<file path="src/rtl/cpu_ctrl_seq.sv">
// rtl/cpu_ctrl_seq.sv - fetch/decode/writeback sequencer driving cpu_top register file and ALU
// Holds PC and carry flag; instruction and immediate words arrive over a req/ack fetch handshake.
module cpu_ctrl_seq #(
   parameter int DATA_WIDTH = 16,
   parameter int PC_WIDTH   = 8,
   parameter int ADDR_WIDTH = 3
) (
   input  logic                  clk,
   input  logic                  reset,
   input  logic                  start,
   output logic                  imem_req,
   output logic [PC_WIDTH-1:0]   imem_addr,
   input  logic                  imem_ack,
   input  logic [DATA_WIDTH-1:0] imem_rdata,
   output logic [ADDR_WIDTH-1:0] reg_read_addr1,
   output logic [ADDR_WIDTH-1:0] reg_read_addr2,
   output logic [3:0]            alu_sel,
   output logic                  alu_mode,
   output logic                  alu_cin,
   output logic [DATA_WIDTH-1:0] alu_b_imm,
   input  logic [DATA_WIDTH-1:0] alu_result,
   input  logic                  alu_cout,
   output logic                  reg_write_enable,
   output logic [ADDR_WIDTH-1:0] reg_write_addr,
   output logic [DATA_WIDTH-1:0] reg_write_data,
   output logic                  busy,
   output logic                  halted,
   output logic                  carry_flag
);

   localparam logic [2:0] S_IDLE      = 3'd0;
   localparam logic [2:0] S_FETCH     = 3'd1;
   localparam logic [2:0] S_DECODE    = 3'd2;
   localparam logic [2:0] S_FETCH_IMM = 3'd3;
   localparam logic [2:0] S_EXEC      = 3'd4;
   localparam logic [2:0] S_WB        = 3'd5;
   localparam logic [2:0] S_HALTED    = 3'd6;

   localparam logic [1:0] T_ALU_RR = 2'b00;
   localparam logic [1:0] T_ALU_RI = 2'b01;
   localparam logic [1:0] T_LDI    = 2'b10;

   localparam logic [3:0] OP_HALT = 4'b0001;
   localparam logic [3:0] OP_JMP  = 4'b0010;
   localparam logic [3:0] OP_JC   = 4'b0011;

   logic [2:0]            r_state;
   logic [PC_WIDTH-1:0]   r_pc;
   logic                  r_carry;
   logic [15:2]           r_instr;
   logic [DATA_WIDTH-1:0] r_imm;

   logic [1:0]            r_type;
   logic [3:0]            r_sel;
   logic                  r_mode;
   logic                  r_cin;
   logic [ADDR_WIDTH-1:0] r_rd;
   logic [ADDR_WIDTH-1:0] r_rs;

   logic [ADDR_WIDTH-1:0] r_read_addr1;
   logic [ADDR_WIDTH-1:0] r_read_addr2;
   logic [3:0]            r_alu_sel;
   logic                  r_alu_mode;
   logic                  r_alu_cin;
   logic [DATA_WIDTH-1:0] r_alu_b_imm;

   logic [1:0]            w_type;
   logic [3:0]            w_sel;
   logic                  w_mode;
   logic                  w_cin;
   logic [ADDR_WIDTH-1:0] w_rd;
   logic [ADDR_WIDTH-1:0] w_rs;
   logic                  w_fetching;
   logic                  w_ack;
   logic                  w_in_wb;
   logic                  w_take_jump;
   logic [PC_WIDTH-1:0]   w_pc_inc;
   logic [PC_WIDTH-1:0]   w_target;

   assign w_type      = r_instr[15:14];
   assign w_sel       = r_instr[13:10];
   assign w_mode      = r_instr[9];
   assign w_cin       = r_instr[8];
   assign w_rd        = r_instr[7:5];
   assign w_rs        = r_instr[4:2];

   assign w_fetching  = (r_state == S_FETCH) || (r_state == S_FETCH_IMM);
   assign w_ack       = w_fetching && imem_ack;
   assign w_in_wb     = (r_state == S_WB);
   assign w_pc_inc    = r_pc + {{(PC_WIDTH-1){1'b0}}, 1'b1};
   assign w_target    = imem_rdata[PC_WIDTH-1:0];
   assign w_take_jump = (r_type == 2'b11) &&
                        ((r_sel == OP_JMP) || ((r_sel == OP_JC) && r_carry));

   always_ff @(posedge clk) begin
      if (reset) begin
         r_state      <= S_IDLE;
         r_pc         <= '0;
         r_carry      <= 1'b0;
         r_instr      <= '0;
         r_imm        <= '0;
         r_type       <= '0;
         r_sel        <= '0;
         r_mode       <= 1'b0;
         r_cin        <= 1'b0;
         r_rd         <= '0;
         r_rs         <= '0;
         r_read_addr1 <= '0;
         r_read_addr2 <= '0;
         r_alu_sel    <= '0;
         r_alu_mode   <= 1'b0;
         r_alu_cin    <= 1'b0;
         r_alu_b_imm  <= '0;
      end else begin
         case (r_state)
            S_IDLE, S_HALTED: begin
               if (start) begin
                  r_pc    <= '0;
                  r_state <= S_FETCH;
               end
            end
            S_FETCH: begin
               if (w_ack) begin
                  r_instr <= imem_rdata[15:2];
                  r_pc    <= w_pc_inc;
                  r_state <= S_DECODE;
               end
            end
            S_DECODE: begin
               r_type <= w_type;
               r_sel  <= w_sel;
               r_mode <= w_mode;
               r_cin  <= w_cin;
               r_rd   <= w_rd;
               r_rs   <= w_rs;
               case (w_type)
                  T_ALU_RR: begin
                     // ALU controls are registered here so they are stable for all of EXEC
                     r_read_addr1 <= w_rd;
                     r_read_addr2 <= w_rs;
                     r_alu_sel    <= w_sel;
                     r_alu_mode   <= w_mode;
                     r_alu_cin    <= w_cin;
                     r_alu_b_imm  <= '0;
                     r_state      <= S_EXEC;
                  end
                  T_ALU_RI, T_LDI: r_state <= S_FETCH_IMM;
                  default: begin
                     case (w_sel)
                        OP_HALT:       r_state <= S_HALTED;
                        OP_JMP, OP_JC: r_state <= S_FETCH_IMM;
                        default:       r_state <= S_FETCH;
                     endcase
                  end
               endcase
            end
            S_FETCH_IMM: begin
               if (w_ack) begin
                  r_imm <= imem_rdata;
                  r_pc  <= w_take_jump ? w_target : w_pc_inc;
                  case (r_type)
                     T_ALU_RI: begin
                        r_read_addr1 <= r_rd;
                        r_read_addr2 <= r_rs;
                        r_alu_sel    <= r_sel;
                        r_alu_mode   <= r_mode;
                        r_alu_cin    <= r_cin;
                        r_alu_b_imm  <= imem_rdata;
                        r_state      <= S_EXEC;
                     end
                     T_LDI:   r_state <= S_WB;
                     default: r_state <= S_FETCH;
                  endcase
               end
            end
            S_EXEC: r_state <= S_WB;
            S_WB: begin
               if (r_type != T_LDI) begin
                  r_carry <= alu_cout;
               end
               r_state <= S_FETCH;
            end
            default: r_state <= S_IDLE;
         endcase
      end
   end

   assign imem_req         = w_fetching;
   assign imem_addr        = r_pc;
   assign reg_read_addr1   = r_read_addr1;
   assign reg_read_addr2   = r_read_addr2;
   assign alu_sel          = r_alu_sel;
   assign alu_mode         = r_alu_mode;
   assign alu_cin          = r_alu_cin;
   assign alu_b_imm        = r_alu_b_imm;
   assign reg_write_enable = w_in_wb;
   assign reg_write_addr   = w_in_wb ? r_rd : '0;
   assign reg_write_data   = !w_in_wb ? '0 : ((r_type == T_LDI) ? r_imm : alu_result);
   assign busy             = (r_state != S_IDLE) && (r_state != S_HALTED);
   assign halted           = (r_state == S_HALTED);
   assign carry_flag       = r_carry;

endmodule

</file>
<file path="config.mk">
export PLATFORM = ihp-sg13g2
export DESIGN_NAME = cpu_ctrl_seq
export DESIGN_NICKNAME = d
export VERILOG_FILES = /design/src/rtl/cpu_ctrl_seq.sv
export SDC_FILE = /design/constraint.sdc
export NUM_CORES = 1
export LEC_CHECK = 0
export BUFFER_PORTS_ARGS = -buffer_cell sg13g2_buf_2
export CAP_MARGIN = 20
export CORE_MARGIN = 20
export CORE_UTILIZATION = 50
export DETAILED_ROUTE_END_ITERATION = 10
export GPL_TIMING_DRIVEN = 1
export HOLD_SLACK_MARGIN = 0.05
export PLACE_DENSITY = 0.74
export SLEW_MARGIN = 15
export SYNTH_ARGS = -nofsm -noshare
export SYNTH_HDL_FRONTEND = slang
export SYNTH_SLANG_ARGS = --single-unit
</file>
<file path="constraint.sdc">
create_clock -name clk -period 1.25 [get_ports clk]
set_input_delay 0.0625 -clock clk [delete_from_list [all_inputs] [get_ports clk]]
set_output_delay 0.0625 -clock clk [all_outputs]
set_load 0.1 [all_outputs]
</file>
Yosys cells after proc, flatten, opt, wreduce, memory -nomap -nowiden:

Cells that the tools add are included.

* register bits after elaboration: 84

* $add $sub $neg: 1
* reduce and logical (&&, ||, !) cells: 20
* eq/ne operators: 23
* multiplexer cells: 39

Operators by type and width (number)
* 16-bit 2-to-1 mux: 5
* 8-bit 2-to-1 mux: 4
* 16-bit one-hot mux with 2 select lines: 1
* 3-bit 2-to-1 mux: 10
* 3-bit one-hot mux with 2 select lines: 5
* 8-bit one-hot mux with 3 select lines: 1
* 3-bit one-hot mux with 6 select lines: 1
* 4-bit by 2-bit equality test with 1-bit output, second input constant: 4
* 4-bit 2-to-1 mux: 3
* 2-bit inequality test, second input constant: 5
* 3-bit equality test, second input constant: 3
* 8-bit by 1-bit adder with 8-bit output, second input constant: 1
* 4-bit one-hot mux with 2 select lines: 1
* 4-bit AND reduction: 2
* 2-bit equality test, second input constant: 3
* 3-bit by 2-bit equality test with 1-bit output, second input constant: 2
* 1-bit 2-to-1 mux: 6
* 2-bit AND reduction: 3
* 3-bit nonzero test: 2
* 2-bit OR reduction: 3
* 2-bit by 1-bit equality test with 1-bit output, second input constant: 2
* 4-bit by 1-bit equality test with 1-bit output, second input constant: 1
* 1-bit logical AND: 4
* 1-bit one-hot mux with 2 select lines: 2
* 8 further kinds: 9

Logic depth before layout (Yosys ltp):

* word-level depth: 7
* depth in mapped cells: 9
* gate-level depth less buffers: 6

Worst setup path after synthesis:

No wires, ideal clock.

* path kind: flip-flop to output port
* from: register r_state[2]
* to: output port reg_write_addr[0]
* arrival: 1.386 ns
* path slack: -0.198 ns
* buffers on the path: 2
* data required time: 1.188 ns
* cell stages (with the launch flop): 8
* cells stage by stage: dfrbpq_1 buf_16 inv_1 nor2_1 nand2_1 buf_2 inv_1 and2_1

* cells in the longest elaborated chain, start to end: 2

RTL lines
* start: declaration: RTL line 47 `logic [2:0] r_state;`
* start signal: assignment: RTL line 97 `r_state <= S_IDLE;`
* start signal: assignment: RTL line 119 `r_state <= S_FETCH;`
* start signal: assignment: RTL line 126 `r_state <= S_DECODE;`
* 3-bit equality test: RTL line 89 `assign w_in_wb = (r_state == S_WB);`
* net reg_write_enable: RTL line 23 `output logic reg_write_enable,`
* 3-bit 2-to-1 mux: RTL line 197 `assign reg_write_addr = w_in_wb ? r_rd : '0;`
* end: declaration: RTL line 24 `output logic [ADDR_WIDTH-1:0] reg_write_addr,`

The timed path passes the listed nets, and every way through them passes these cells.

Worst setup path in the final report:

* from: register r_type[1]
* to: output port reg_write_data[6]

* cells in the longest elaborated chain, start to end: 3

RTL lines
* start: declaration: RTL line 53 `logic [1:0] r_type;`
* start signal: assignment: RTL line 130 `r_type <= w_type;`
* 2-bit equality test: RTL line 198 `assign reg_write_data = !w_in_wb ? '0 : ((r_type == T_LDI) ? r_imm : alu_result);`
* 16-bit 2-to-1 mux (2 in series): RTL line 198
* end: declaration: RTL line 25 `output logic [DATA_WIDTH-1:0] reg_write_data,`

Every way passes these cells.

==> results.yml <==
yosys:
  seq_area_frac_synth: 0.4955
  yosysUniqueCellTypes: 34
  ys_ff_latch: 84
  synth_area_per_cell_sq_um: 15.41
  synth_cells: 539
  syn_area_sq_mm: 0.008305
  ys_warn_count: 1
floorplanning:
  taps: 0
  ioPinCount: 97
  die_h_um: 168.9
  design.die.area_sq_mm: 0.02852
  rows: 33
  core_sq_mm: 0.01605
  start_util: 0.5175
  die_w_um: 168.9
sta:
  min_period_ps: 1252
  relSlewSlack: 0.8883
  fin_ws_ps: -2.135
  rsz0062_at_grt: "true"
  tightestPinTransition_ps: 280.2
  report.final.setup_viol: 1
  skew_ps: 5.748
  max_freq_mhz: 798.6
  hold_slack_ps: 196.5
  drv_fanout: 1
  report.final.hold_viol_count: 0
  maxSlewViolCount: 0
  min_period_over_period: 1.002
placement:
  place.gp.congestion: 0.5550
  numPortBuffers: 96
  hpwl_um: 14870
clock_tree:
  clock_sinks: 84
  cts_root_buf: "buf_4"
  cts_tree: "done"
  insertion_delay_ps: 340
  path_clk_slew_ps: 30
  htreeDepth: 4
  cts_inserted_buffers: 17
  cts.path.max_buffers: 2
setup_path:
  r2r-start: "r_type[1]"
  cp_data_arrival_time_ps: 1190
  end_kind: "primary output"
  critPathMaxFanout: 8
  critPathSlowestCell: "dfrbpq_2"
  worstSetupStartpointType: "register"
  crit_chain: "nor2b_2 -> buf_8 -> nand2_1 -> a21oi_2 -> buf_16"
  r2r_cells: 8
  crit_path_max_incr_delay_ps: 210
  crit_type: "register to primary output"
  critical_path_required_ps: 1190
  startpoint: "r_type[1]"
min_path:
  worstHoldStart: "imem_ack"
  worstHoldPathType: "input port to register"
  hold_depth: 5
cells_and_area:
  antenna_cells: 0
  final_nets: 841
  drive_gt1_frac: 0.2558
  nFillCells: 748
  area_growth_pct: 41.18
status:
  status: "finished, violations left"
  violations: "fanout limit, setup timing"
global_route:
  grt_use_total: 0.09310
  antenna_found_initial: 0
  grt_pass1_vias: 4672
  grt_pass1_wl_um: 30380
  grt_max_degree: 17
  grt_overflow: 0
power_and_ir_drop:
  p_leak_nw: 357.6
  vdd_drop_max_uv: 9105
  power_density_mw_per_mm2: 579.0
  power_mw: 6.789
run:
  maxCapViolations: 0
detailed_routing:
  wl_per_cell_um: 24.12
  drtAntennaViolNets: 0
  wirelength_um: 19710
  vias_per_cell: 5.564
  drtPass1Iterations: 4
  drc: 0
  dr_wl_metal3_um: 8439
  wl_metal4_um: 850
  route.layer.metal2.wl_um: 10420
  vias: 4546
  drtIter0Drc: 275
[cells in the final DEF (no fill, tap or decap), types with 2 or more instances in the layout]
cell type / count
inv_1: 18
buf_8: 35
nand2_2: 16
nor3_2: 3
a22oi_1: 6
nand2b_2: 3
dfrbpq_1: 78
dfrbpq_2: 6
nor2_1: 37
nand3b_1: 4
nand2_1: 127
tiehi: 84
buf_1: 60
or2_1: 5
dlygate4sd3_1: 19
a21oi_1: 68
a221oi_1: 6
mux2_1: 12
nor2_2: 4
a21o_1: 5
nor2b_1: 7
buf_16: 13
inv_2: 5
buf_2: 90
a21oi_2: 19
nor4_2: 2
and2_2: 3
buf_4: 8
nor4_1: 2
o21ai_1: 15
nor2b_2: 2
nand2b_1: 7
nor3_1: 20
nand4_1: 2
nand3_1: 22
[synth_stat cells]
cell,count,area share
buf_2,4,0.0044
nor3_2,1,0.0020
a221oi_1,6,0.010
nand2_1,143,0.12
buf_4,3,0.0052
nor3_1,22,0.024
nand3_1,22,0.024
and2_1,4,0.0044
tiehi,1,0.00087
nor2_1,38,0.033
a21oi_1,84,0.092
inv_1,10,0.0066
nor4_2,2,0.0052
and3_1,1,0.0015
o21ai_1,15,0.016
nor2b_1,9,0.0098
nand2b_1,8,0.0087
buf_16,2,0.011
nand4_1,2,0.0026
buf_1,25,0.022
nand3b_1,4,0.0061
a21oi_2,3,0.0052
mux2_1,12,0.026
nor2_2,3,0.0039
nand2b_2,2,0.0035
dfrbpq_1,84,0.50
nor4_1,2,0.0026
a21o_1,5,0.0076
buf_8,8,0.023
a22oi_1,6,0.0078
or3_1,1,0.0015
inv_2,1,0.00087
or4_1,1,0.0017
or2_1,5,0.0055
[what timing repair did]
item	in CTS	in global routing
hold buffers	19	0
setup buffers	6	12
hold endpoints to repair	55	0
gates cloned	0	0
setup endpoints to repair	22	68
pin swaps	5	32
gates resized for setup	51	41
[where the power goes]
group	internal [mW]	switching, mW
Sequential	3.80	0.0618
Combinational	0.400	0.769
Clock	1.02	0.736
Total	5.22	1.57
[worst paths after layout]
kind	slack (ps)	end
max	-2	reg_write_data[6]
min	200	r_state[1]
max reg2reg	50	alu_b_imm[4]
min reg2reg	300	r_rs[2]
[area by class of cell]
type / count / area [sq um] / area share
tie: 84 / 609.6 / 0.05200
sequential: 84 / 4126 / 0.3519
clock buffer: 20 / 413.7 / 0.03528
timing repair buffer: 205 / 2680 / 0.2286
inverter: 11 / 68.95 / 0.005881
multi-input combinational: 401 / 3761 / 0.3208
clock inverter: 12 / 65.32 / 0.005571
[critical path: cells and delay by family (launching register included)]
kind | cells | cell delay, ps
buffers and inverters | 2 | 250
AOI/OAI and AO/OA | 1 | 110
DFF | 1 | 210
and+or+nand+nor | 2 | 280
[cell families after synthesis]
| group | after synthesis | synth area share |
|---|---|---|
| buf+inv | 53 | 0.07254 |
| compound gates | 119 | 0.1394 |
| mux | 12 | 0.02622 |
| other cells | 1 | 0.0008740 |
| flops | 84 | 0.4955 |
| simple gates | 270 | 0.2655 |
[through the flow]
step	cells	setup slack, ps	utilization	instance area [sq um]	setup TNS (ps)
finish	817	-2.135	0.7307	11720	-2.135
global route	817	-55.51	0.7307	11720	-1024
CTS	805	-19.72	0.7135	11450	-65.50
detailed placement	749	31.29	0.6434	10320	0
global placement	749	43.22	0.6434	10320	0
floorplan	622	-183.1	-	8918	-2359
[per-layer routing]
layer,global-route usage,vias up,part of all wire
Metal1,-,2336,-
Metal3,0.1425,131,0.43
Metal5,0,-,0
Metal4,0.003695,0,0.043
Metal2,0.2381,2079,0.53
[state kept, by name (all words and copies together) (netlist names)]
signal and flops:
alu_b_imm 16, reg_read_addr1 3, r_cin 1, carry_flag 1, r_rs 3, r_imm 16, r_type 2, r_rd 3
r_mode 1, alu_sel 4, r_state 3, r_sel 4, imem_addr 8, alu_mode 1, r_instr 14, reg_read_addr2 3
alu_cin 1
(Power assumes the default switching activity.)
